--- src/rtl/sap1_pkg.sv ---
// SAP-1 controller constants: opcodes, sequencer states and the 12-bit control word layout.
package sap1_pkg;

  localparam int NUM_T = 6;

  localparam logic [3:0] OP_LDA = 4'h0;
  localparam logic [3:0] OP_ADD = 4'h1;
  localparam logic [3:0] OP_SUB = 4'h2;
  localparam logic [3:0] OP_OUT = 4'hE;
  localparam logic [3:0] OP_HLT = 4'hF;

  typedef enum logic [1:0] {
    SEQ_IDLE = 2'd0,
    SEQ_RUN  = 2'd1,
    SEQ_HALT = 2'd2
  } seq_state_t;

  // Bit positions within con; _N bits are active-low.
  localparam int CON_CP   = 11;
  localparam int CON_EP   = 10;
  localparam int CON_LM_N = 9;
  localparam int CON_CE_N = 8;
  localparam int CON_LI_N = 7;
  localparam int CON_EI_N = 6;
  localparam int CON_LA_N = 5;
  localparam int CON_EA   = 4;
  localparam int CON_SU   = 3;
  localparam int CON_EU   = 2;
  localparam int CON_LB_N = 1;
  localparam int CON_LO_N = 0;

  function automatic logic [11:0] bit_at(int idx);
    return 12'b1 << idx;
  endfunction

  localparam logic [11:0] CON_IDLE = 12'h3E3;

  localparam logic [11:0] CON_T1     = (CON_IDLE | bit_at(CON_EP)) & ~bit_at(CON_LM_N);
  localparam logic [11:0] CON_T2     = CON_IDLE | bit_at(CON_CP);
  localparam logic [11:0] CON_T3     = CON_IDLE & ~(bit_at(CON_CE_N) | bit_at(CON_LI_N));
  localparam logic [11:0] CON_T4_MAR = CON_IDLE & ~(bit_at(CON_LM_N) | bit_at(CON_EI_N));
  localparam logic [11:0] CON_T5_LDA = CON_IDLE & ~(bit_at(CON_CE_N) | bit_at(CON_LA_N));
  localparam logic [11:0] CON_T5_LDB = CON_IDLE & ~(bit_at(CON_CE_N) | bit_at(CON_LB_N));
  localparam logic [11:0] CON_T6_ADD = (CON_IDLE | bit_at(CON_EU)) & ~bit_at(CON_LA_N);
  localparam logic [11:0] CON_T6_SUB = CON_T6_ADD | bit_at(CON_SU);
  localparam logic [11:0] CON_T4_OUT = (CON_IDLE | bit_at(CON_EA)) & ~bit_at(CON_LO_N);

endpackage

--- src/rtl/ring_counter.sv ---
// One-hot T1..T6 ring with hold, sync load-T1 / sync clear, and async active-low clear.
module ring_counter
  import sap1_pkg::*;
(
  input  logic             CLK,
  input  logic             CLR_n,
  input  logic             load,
  input  logic             adv,
  input  logic             clr,
  output logic [NUM_T-1:0] t
);

  logic [NUM_T-1:0] t_q;

  always_ff @(posedge CLK or negedge CLR_n) begin
    if (!CLR_n)    t_q <= '0;
    else if (clr)  t_q <= '0;
    else if (load) t_q <= {{(NUM_T-1){1'b0}}, 1'b1};
    else if (adv)  t_q <= {t_q[NUM_T-2:0], t_q[NUM_T-1]};
  end

  assign t = t_q;

endmodule

--- src/rtl/control_sequencer.sv ---
// SAP-1 controller-sequencer: IDLE/RUN/HALT control around the T-state ring,
// plus the combinational instruction decoder producing the control word.
module control_sequencer
  import sap1_pkg::*;
(
  input  logic        CLK,
  input  logic        CLR_n,
  input  logic [3:0]  opcode,
  input  logic        run,
  output logic [11:0] con,
  output logic [5:0]  t_state,
  output logic        halted
);

  seq_state_t state_q, state_d;
  logic       rc_load, rc_adv, rc_clr;

  always_ff @(posedge CLK or negedge CLR_n) begin
    if (!CLR_n) state_q <= SEQ_IDLE;
    else        state_q <= state_d;
  end

  // run low freezes everything: no state change and the ring holds.
  always_comb begin
    state_d = state_q;
    rc_load = 1'b0;
    rc_adv  = 1'b0;
    rc_clr  = 1'b0;
    if (run) begin
      case (state_q)
        SEQ_IDLE: begin
          state_d = SEQ_RUN;
          rc_load = 1'b1;
        end
        SEQ_RUN: begin
          if (t_state[3] && opcode == OP_HLT) begin
            state_d = SEQ_HALT;
            rc_clr  = 1'b1;
          end else begin
            rc_adv  = 1'b1;
          end
        end
        default: ;
      endcase
    end
  end

  ring_counter u_ring (
    .CLK   (CLK),
    .CLR_n (CLR_n),
    .load  (rc_load),
    .adv   (rc_adv),
    .clr   (rc_clr),
    .t     (t_state)
  );

  assign halted = (state_q == SEQ_HALT);

  always_comb begin
    con = CON_IDLE;
    if (run && state_q == SEQ_RUN) begin
      case (t_state)
        6'b000001: con = CON_T1;
        6'b000010: con = CON_T2;
        6'b000100: con = CON_T3;
        6'b001000: begin
          case (opcode)
            OP_LDA, OP_ADD, OP_SUB: con = CON_T4_MAR;
            OP_OUT:                 con = CON_T4_OUT;
            default:                con = CON_IDLE;
          endcase
        end
        6'b010000: begin
          case (opcode)
            OP_LDA:         con = CON_T5_LDA;
            OP_ADD, OP_SUB: con = CON_T5_LDB;
            default:        con = CON_IDLE;
          endcase
        end
        6'b100000: begin
          case (opcode)
            OP_ADD:  con = CON_T6_ADD;
            OP_SUB:  con = CON_T6_SUB;
            default: con = CON_IDLE;
          endcase
        end
        default: con = CON_IDLE;
      endcase
    end
  end

endmodule

--- config.mk ---
export PLATFORM = asap7
export DESIGN_NAME = control_sequencer
export DESIGN_NICKNAME = d
export VERILOG_FILES = /design/src/rtl/sap1_pkg.sv /design/src/rtl/ring_counter.sv /design/src/rtl/control_sequencer.sv
export SDC_FILE = /design/constraint.sdc
export NUM_CORES = 1
export LEC_CHECK = 0
export ABC_AREA = 1
export BUFFER_PORTS_ARGS = -buffer_cell BUFx4_ASAP7_75t_R
export CAP_MARGIN = 20
export CORE_ASPECT_RATIO = 1.4
export CORE_MARGIN = 2.5
export CORE_UTILIZATION = 28
export CORNER = TC
export CTS_CLUSTER_DIAMETER = 25
export CTS_CLUSTER_SIZE = 20
export DETAILED_ROUTE_END_ITERATION = 7
export PLACE_DENSITY = 0.62
export SYNTH_ARGS = -nofsm -noshare
export SYNTH_HDL_FRONTEND = slang
export SYNTH_SLANG_ARGS = --single-unit
--- constraint.sdc ---
# times in ps, capacitances in fF
create_clock -name CLK -period 315 [get_ports CLK]
set_clock_uncertainty 5 [all_clocks]
set_input_delay 31.5 -clock CLK [delete_from_list [all_inputs] [get_ports CLK]]
set_output_delay 31.5 -clock CLK [all_outputs]
set_load 2 [all_outputs]
# Word-level counts from Yosys, hierarchy flattened
# Index checks and enable logic that the tools add are counted.
# classes
bitwise_logic	0
n_eq_ne	13
add_sub_neg	0
order_cmp	0
mux	18
shift	0
div_mod_pow	0
n_reduce_logical	9
n_mul	0
# ops
op	count
12-bit case mux with 6 select lines	1
10-bit case mux with 2 select lines	1
6-bit two-way mux	3
9-bit case mux with 2 select lines	1
12-bit two-way mux	1
6-bit case mux with 2 select lines	1
4-bit == test, second input constant	2
1-bit two-way mux	8
6-bit by 1-bit == test with 1-bit output, second input constant	1
6-bit by 2-bit == test with 1-bit output, second input constant	1
6-bit by 3-bit == test with 1-bit output, second input constant	1
6-bit by 4-bit == test with 1-bit output, second input constant	1
6-bit by 5-bit == test with 1-bit output, second input constant	1
6-bit == test, second input constant	1
4-bit by 1-bit == test with 1-bit output, second input constant	1
4-bit by 2-bit == test with 1-bit output, second input constant	1
4-bit zero test	1
2-bit case mux with 2 select lines	1
3-bit AND reduction	1
3-bit nonzero test	1
3-bit OR reduction	1
2-bit by 1-bit == test with 1-bit output, second input constant	1
2-bit == test, second input constant	1
1-bit logical AND	2
5 further kinds	5
# word_totals
output_inout_bits	19
rom_bits	0
regBits	8
n_memories	0
latchBits	0
ramBits	0

# Logic depth before layout (Yosys ltp)
# Gate-level depths: netlist of run 1.
# logic_depth
ltp_word	8
ltp_mapped	7
depth_no_buf	6

# Cells and area by module
# A second synthesis of run 1 with hierarchy kept.
# hier_totals
hier_cells	116
hier_area_um2	13.457
# modules_own_cells
mod	instances	area_each_um2	cells_each
control_sequencer	1	8.529	81
ring_counter	1	4.928	35

# Worst setup path before layout of run 1
# No wires, ideal clock.
# synth_path
kind	flip-flop to output port
startpoint	reg u_ring.t_q[0], in the netlist u_ring.t[0]
endpoint	out con[0]
required_time_ps	278.5
setup_slack_ps	59.7
stages_incl_launch_ff	7
arrival_time_ps	218.8
cell_sequence	DFFASRHQNx1 -> NAND2x2 -> NOR2x2 -> NAND2x1 -> AND2x2 -> AOI21x1 -> NAND2x1
# synth_via
elab_chain_len	3
elab_cells_between_ends	8
# synth_rtl
item	line	text
start, declared	ring_counter.sv:13	logic [NUM_T-1:0] t_q;
start signal, assigned	ring_counter.sv:18	else if (load) t_q <= {{(NUM_T-1){1'b0}}, 1'b1};
start signal, assigned	ring_counter.sv:19	else if (adv) t_q <= {t_q[NUM_T-2:0], t_q[NUM_T-1]};
6-bit == test (tied with other cells)	control_sequencer.sv:62	case (t_state)
12-bit case mux with 6 select lines (*)	control_sequencer.sv:62	
12-bit two-way mux (*)	control_sequencer.sv:61	if (run && state_q == SEQ_RUN) begin
end, declared	control_sequencer.sv:10	output logic [11:0] con,
# Every way passes the cells marked *; elsewhere a longest branch is shown, timed or not.

# Worst setup path after layout of run 1
# Ends and elaborated chain as after synthesis.

==> impl_results.md, run 1 <==
* Total negative slack at 0 ps
* WL/cell at 1.367 um
* DRT Pass-1 Iters at 2
* Total congestion overflow at 0
* Clock root buffer: BUFx2
* Cell area after synthesis at 11.39 sq um
* Pre-CTS WS at 26.68 ps
* Design Power at 50.01 uW
* # port buffers at 25
* M3 usage at 5.551%
* VDD IR max at 0.8224 mV
* Synthesis Warnings at 1
* Status: finished clean
* Final Hold Vio Count at 0
* Maximum root-to-sink buffer count at 2
* Syn_area_per_cell at 0.1224 sq um
* Dpl hpwl at 242.6 um
* CTS sink count at 8
* RSZ-0062 raised after global routing: true
* Final antenna-violating net count at 0
* Req. time, crit path at 279 ps
* DRC viols at 0
* Worst slew margin at 78.52%
* Vias in the first global route at 919
* Worst-skew pair later-pin latency at 36 ps
* XOR/XNOR share of the synthesized area at 0%
* Number of cell rows at 27
* ANT cells at 0
* Final setup violation count at 0
* CTS buffer count at 3
* Die Footprint at 130.3 sq um
* Die width at 10.39 um
* Post-synthesis adder-cell area fraction at 0%
* Max Fclk at 3263 MHz
* Largest net degree at the start of global routing at 10
* FF+latch count, synth at 8
* Seq/Total Area, Yosys at 26.63%
* Simple-gate share of the synthesized area at 46.35%
* PnR worst setup slack at 8.571 ps
* Final WL at 268 um
* Largest family of logic cells by synthesized area: simple AND/OR/NAND/NOR gates
* Worst-Margin Slew at 68.75 ps
* Hold Crit Class: in -> async
* Vias per cell at 4.602
* TritonCTS clock tree: built
* Compound-Gate Fraction of Synth Area at 17.54%
* Die span in y at 12.55 um
* Tmin final at 306.4 ps
* Crit path capture type: primary output
* GRT Overall Usage at 2.529%
* Pwr Density at 2853 nW/um^2
* Placer Congestion at 0.4541
* 1st-iter DRT viols at 5
* Final max-slew violation count at 0
* Core Area at 38.97 sq um
* First-pass GRT wire length at 436 um
* Mapped Cells at 93
* Initial Utilization at 29.22%
* Grt M4 use at 1.156%
* Fin crit share at 97.28%
* Total of max-cap violations at 0
* Via count at 902
* Top Usage Layer GRT: M3
* Crit Path Class: reg -> out
* Clock transition at path regs at 14 ps
* Fraction of layout cells with a size suffix above 1 at 46.48%
* Final Net Count at 151
* H-tree depth at 1
* Layout Cells excl Fill at 196
* Synth unique cells at 25
* Max FO, Critical Path at 4
* Dpl cells at 179
* Leakage Power at 19.25 nW
* Fill count at 234
* Area growth from synthesis to layout at 53.91%
* M2 layer usage reported by global route at 4.762%
* IO Pins at 26
* Type of origin of the critical path: flop
* Critical Path AT at 270 ps
-- stage by stage --
step                cell area [sq um]  util [%]  hold WS, ps
floorplan                       11.69         -        5.337
global placement                15.76     40.44        27.99
detailed placement              15.76     40.44        28.22
CTS                             16.96     43.51        1.748
global route                    17.53     44.97        2.163
finish                          17.53     44.97        2.416
-- final timing paths --
path                                    startpoint  depth (start not counted)  slack, ps                       to
max                        u_ring.t[0]$_DFFE_PN0P_                          7          9                   con[0]
min in group CLK                               run                          4         44  u_ring.t[0]$_DFFE_PN0P_
max in group asynchronous                    CLR_n                          2        287   state_q[0]$_DFFE_PN0P_
max reg2reg                 state_q[1]$_DFFE_PN0P_                          5         82  u_ring.t[4]$_DFFE_PN0P_
min                                          CLR_n                          2          2  u_ring.t[3]$_DFFE_PN0P_
min reg2reg                 state_q[1]$_DFFE_PN0P_                          1         64   state_q[1]$_DFFE_PN0P_
-- sequential cells by signal, summed over array words and instances, names as in the netlist --
name,count
u_ring.t,6
state_q,2
-- routing by layer --
metal	up-vias	wire (um)	share of wire, %
M7	-	0	0
M6	0	0	0
M5	0	6	2.2
M4	11	21	7.8
M3	36	143	53
M2	468	97	36
M1	387	-	-
-- kinds of logic after synthesis --
logic type | count (synthesis)
flip-flops | 8
AO/OA/AOI/OAI | 16
AND/OR/NAND/NOR | 52
buffers and inverters | 16
other | 1
-- worst max-delay path: stages, from the launching register on --
cell	delay [ps]
DFFASRHQNx1	77
NAND2x2	30
NOR2x2	24
NAND2x2	16
AND2x2	22
AOI21x1	19
NAND2x1	22
BUFx4f	21
-- synth_stat cells --
cell type | n | area (sq um)
NOR2x1 | 18 | 1.575
NAND2x1 | 14 | 1.225
DFFASRHQNx1 | 8 | 3.033
INVx1 | 6 | 0.2624
INVx2 | 6 | 0.3499
OAI21x1 | 6 | 0.6998
NAND2x2 | 5 | 0.7290
OAI22x1 | 5 | 0.7290
AND3x1 | 4 | 0.3499
NOR2x2 | 3 | 0.4374
AND2x2 | 2 | 0.1750
AOI21x1 | 2 | 0.2333
NOR3x1 | 2 | 0.3208
AND4x1 | 1 | 0.1021
AND5x1 | 1 | 0.1166
AO21x1 | 1 | 0.08748
AOI22x1 | 1 | 0.1458
BUFx3 | 1 | 0.08748
BUFx6f | 1 | 0.1458
INVx3 | 1 | 0.07290
INVx6 | 1 | 0.1166
NAND3x1 | 1 | 0.1604
OA21x2 | 1 | 0.1021
OR3x1 | 1 | 0.08748
TIEHIx1 | 1 | 0.04374
-- power breakdown --
group	total, mW	internal, mW	leakage (nW)	switching (mW)
sequential	0.0246	0.0246	1.59	0
combinational	0.00669	0.00259	17.5	0.00408
clock	0.0187	0.00970	0.205	0.00904
-- timing repair --
| item | CTS | global route |
|---|---|---|
| resized for setup | 0 | 6 |
| setup endpoints to repair | 6 | 5 |
| setup buffers | 9 | 4 |
| hold endpoints to repair | 8 | 0 |
| hold buffers | 1 | 0 |
| gates cloned | 0 | 0 |
| pin swaps | 2 | 5 |
-- cell usage in the layout (no fill, tap or decap), drive strengths merged, types with 4 or more instances in the layout --
| cell | n |
|---|---|
| INV | 14 |
| TIEHI | 8 |
| AND3 | 4 |
| BUF | 44 |
| NAND2 | 19 |
| NOR2 | 21 |
| DFFASRHQN | 8 |
| OAI21 | 6 |
| OAI22 | 5 |
-- layout make-up --
cell class                 instances  area (sq um)  area share [%]
clock buffer                       3        0.2187           1.248
tap                               54         1.575           8.985
tie                                8        0.3499           1.997
multi-input combinational         68         7.450           42.51
sequential                         8         3.033           17.30
timing repair buffer              41         4.097           23.38
inverter                          14        0.8019           4.576
Note: power is estimated with default switching activity, not from simulation.
==> run 2: changes to the inputs <==
- CTS_BUF_LIST: default -> BUFx8_ASAP7_75t_R
==> run 2 against run 1 <==
Against the previous run:
- non-clock buffer count grew 1
- flip-flop and latch count unchanged
- cell area is 2.2% higher
- global-route usage about the same
==> impl_results.md, run 2 (synthesized netlist as in run 1, its figures left out) <==
* H-tree depth at 1 (unchanged)
* Placer Congestion at 0.4541 (unchanged)
* CTS buffer count at 3 (unchanged)
* IO Pins at 26 (unchanged)
* Final max-slew violation count at 0 (unchanged)
* CTS sink count at 8 (unchanged)
* Largest net degree at the start of global routing at 10 (unchanged)
* Top Usage Layer GRT: M3
* FF-to-FF Start: state_q[1]$_DFFE_PN0P_
* Vias per cell at 4.594 (-0.18%)
* Critical Path AT at 273 ps (+3 ps)
* ANT cells at 0 (unchanged)
* DRC viols at 0 (unchanged)
* GRT Overall Usage at 2.571% (+0.041 points)
* CP max-delay cell: DFFASRHQNx1
* Fill count at 234 (unchanged)
* Final WL at 270 um (+0.75%)
* Most frequent CP cell: NAND2x2
* Final setup violation count at 0 (unchanged)
* M2 wire length at 97 um (unchanged)
* M3 usage at 5.551% (unchanged)
* Die width at 10.39 um (unchanged)
* Final Net Count at 152 (+0.66%)
* CP top delay family: simple AND/OR/NAND/NOR gates
* Initial Utilization at 29.22% (unchanged)
* Reg2reg end: u_ring.t[4]$_DFFE_PN0P_
* Max FO, Critical Path at 4 (unchanged)
* Routed length on M3 at 141 um (-1.4%)
* Buf/Inv on CP at 1 (unchanged)
* DRT Pass-1 Iters at 2 (unchanged)
* Final antenna-violating net count at 0 (unchanged)
* First-pass GRT wire length at 441 um (+1.1%)
* Vias in the first global route at 923 (+0.44%)
* Crit Path Class: reg -> out
* Core Area at 38.97 sq um (unchanged)
* Clock transition at path regs at 10 ps (-4 ps)
* 1st-iter DRT viols at 5 (unchanged)
* Type of origin of the critical path: flop
* Via count at 905 (+0.33%)
* Fin crit share at 98.22% (+0.94 points)
* Area of the multi-input gates at 7.450 sq um (unchanged)
* Max FFs per register at 6 (unchanged)
* Total congestion overflow at 0 (unchanged)
* RSZ-0062 raised after global routing: true
* Req. time, crit path at 279 ps (about the same)
* PnR worst setup slack at 5.616 ps (-2.955 ps)
* Hold Crit Class: in -> async
* Reg2reg setup slack at 83 ps (about the same)
* Status: finished clean
* Most frequent cells in the layout: 21 x BUFx4, 16 x NOR2x1, 13 x NAND2x1, 13 x BUFx3
* Crit-path cells: NAND2x2 -> NOR2x2 -> NAND2x2 -> AND2x2 -> AOI21x1 -> NAND2x1 -> BUFx4f
* Crit path from: u_ring.t[0]$_DFFE_PN0P_
* Total negative slack at 0 ps (unchanged)
* Total of max-cap violations at 0 (unchanged)
* Die Footprint at 130.3 sq um (unchanged)
* Area growth from synthesis to layout at 57.36%
* Max Fclk at 3232 MHz (-0.96%)
* Maximum root-to-sink buffer count at 2 (unchanged)
* Pre-CTS WS at 26.68 ps (unchanged)
* TritonCTS clock tree: built
* Grt M4 use at 1.186% (+0.030 points)
* WL/cell at 1.371 um (+0.23%)
* M2 layer usage reported by global route at 4.867% (+0.11 points)
* VDD IR max at 1.245 mV (+51%)
* Crit path largest cell delay at 75 ps (about the same)
* Worst-Margin Slew at 68.73 ps (-0.02019 ps)
* Worst r2r path cells at 5 (unchanged)
* Storage element area at 3.033 sq um (unchanged)
* Most common cell after layout, fill and taps aside: BUFx4
* M4 wire len at 21 um (unchanged)
* Leakage Power at 19.87 nW (+3.2%)
* Design Power at 74.03 uW (+48%)
* Clock root buffer: BUFx8
* Dpl hpwl at 242.6 um (unchanged)
* Die span in y at 12.55 um (unchanged)
* Fraction of layout cells with a size suffix above 1 at 46.85% (+0.37 points)
* Number of cell rows at 27 (unchanged)
* Worst-skew pair later-pin latency at 41 ps (+5 ps)
* Crit path capture type: primary output
* Tmin final at 309.4 ps (+2.955 ps)
* # port buffers at 25 (unchanged)
* Pwr Density at 4132 nW/um^2 (+45%)
* Final Hold Vio Count at 0 (unchanged)
* Worst hold margin at 20.72 ps (+18.31 ps)
* Worst slew margin at 78.52% (about the same)
==> run 2: changes by cell type in the layout (fill, tap and decap cells not counted) <==
| cell | delta |
|---|---|
| BUFx8 | +3 |
| BUFx2 | -2 |
| BUFx4 | -1 |
| BUFx4f | +1 |
==> run 2: worst max-delay path by stage <==
stage          endpoint  slack [ps]  depth (start not counted)
2_1_floorplan    con[0]          60                          6
3_3_place_gp     con[1]          29                          7
3_5_place_dp     con[8]          27                          7
4_1_cts          con[8]           3                          8
5_1_grt          con[5]          -4                          7
6_report         con[5]           6                          7
==> run 2: final cells by class <==
| class | count | share of cell area (%) |
|---|---|---|
| clock buffer | 3 | 2.929 |
| inverter | 14 | 4.475 |
| multi-input combinational | 68 | 41.58 |
| sequential | 8 | 16.92 |
| tap | 54 | 8.788 |
| tie | 8 | 1.953 |
| timing repair buffer | 42 | 23.35 |
==> run 2: per-layer routing <==
layer / up-vias / share of wire (%)
M1: 389 / -
M2: 466 / 36
M3: 37 / 52
M4: 13 / 7.8
M5: 0 / 3.3
M6: 0 / 0
M7: - / 0
==> run 2: metrics by stage <==
stage	instance area (sq um)	std cells	utilization, %
6_report	17.92	197	45.98
5_1_grt	17.92	197	45.98
4_1_cts	17.45	193	44.78
3_5_place_dp	15.76	179	40.44
3_3_place_gp	15.76	179	40.44
2_1_floorplan	11.69	100	-
==> run 2: worst register-to-register path: stages (launching register included) <==
cell and delay (ps):
DFFASRHQNx1 73, NAND2x2 21, NOR2x2 28, INVx2 19, AO21x1 43, OAI22x1 20
==> run 2: power breakdown <==
part	switching [mW]	total, mW	internal, mW	leakage, nW
logic	0.00415	0.00691	0.00275	17.6
registers	0	0.0247	0.0247	1.59
clock network	0.0103	0.0424	0.0321	0.716
total	0.0145	0.0740	0.0595	19.9
==> run 2: what timing repair did <==
action                                 4_1_cts  5_1_grt
setup buffers                                9        4
endpoints found under the hold margin        8        0
setup endpoints to repair                    6        6
gates resized for setup                      5        2
hold buffers                                 2        0
pin swaps                                    2        4
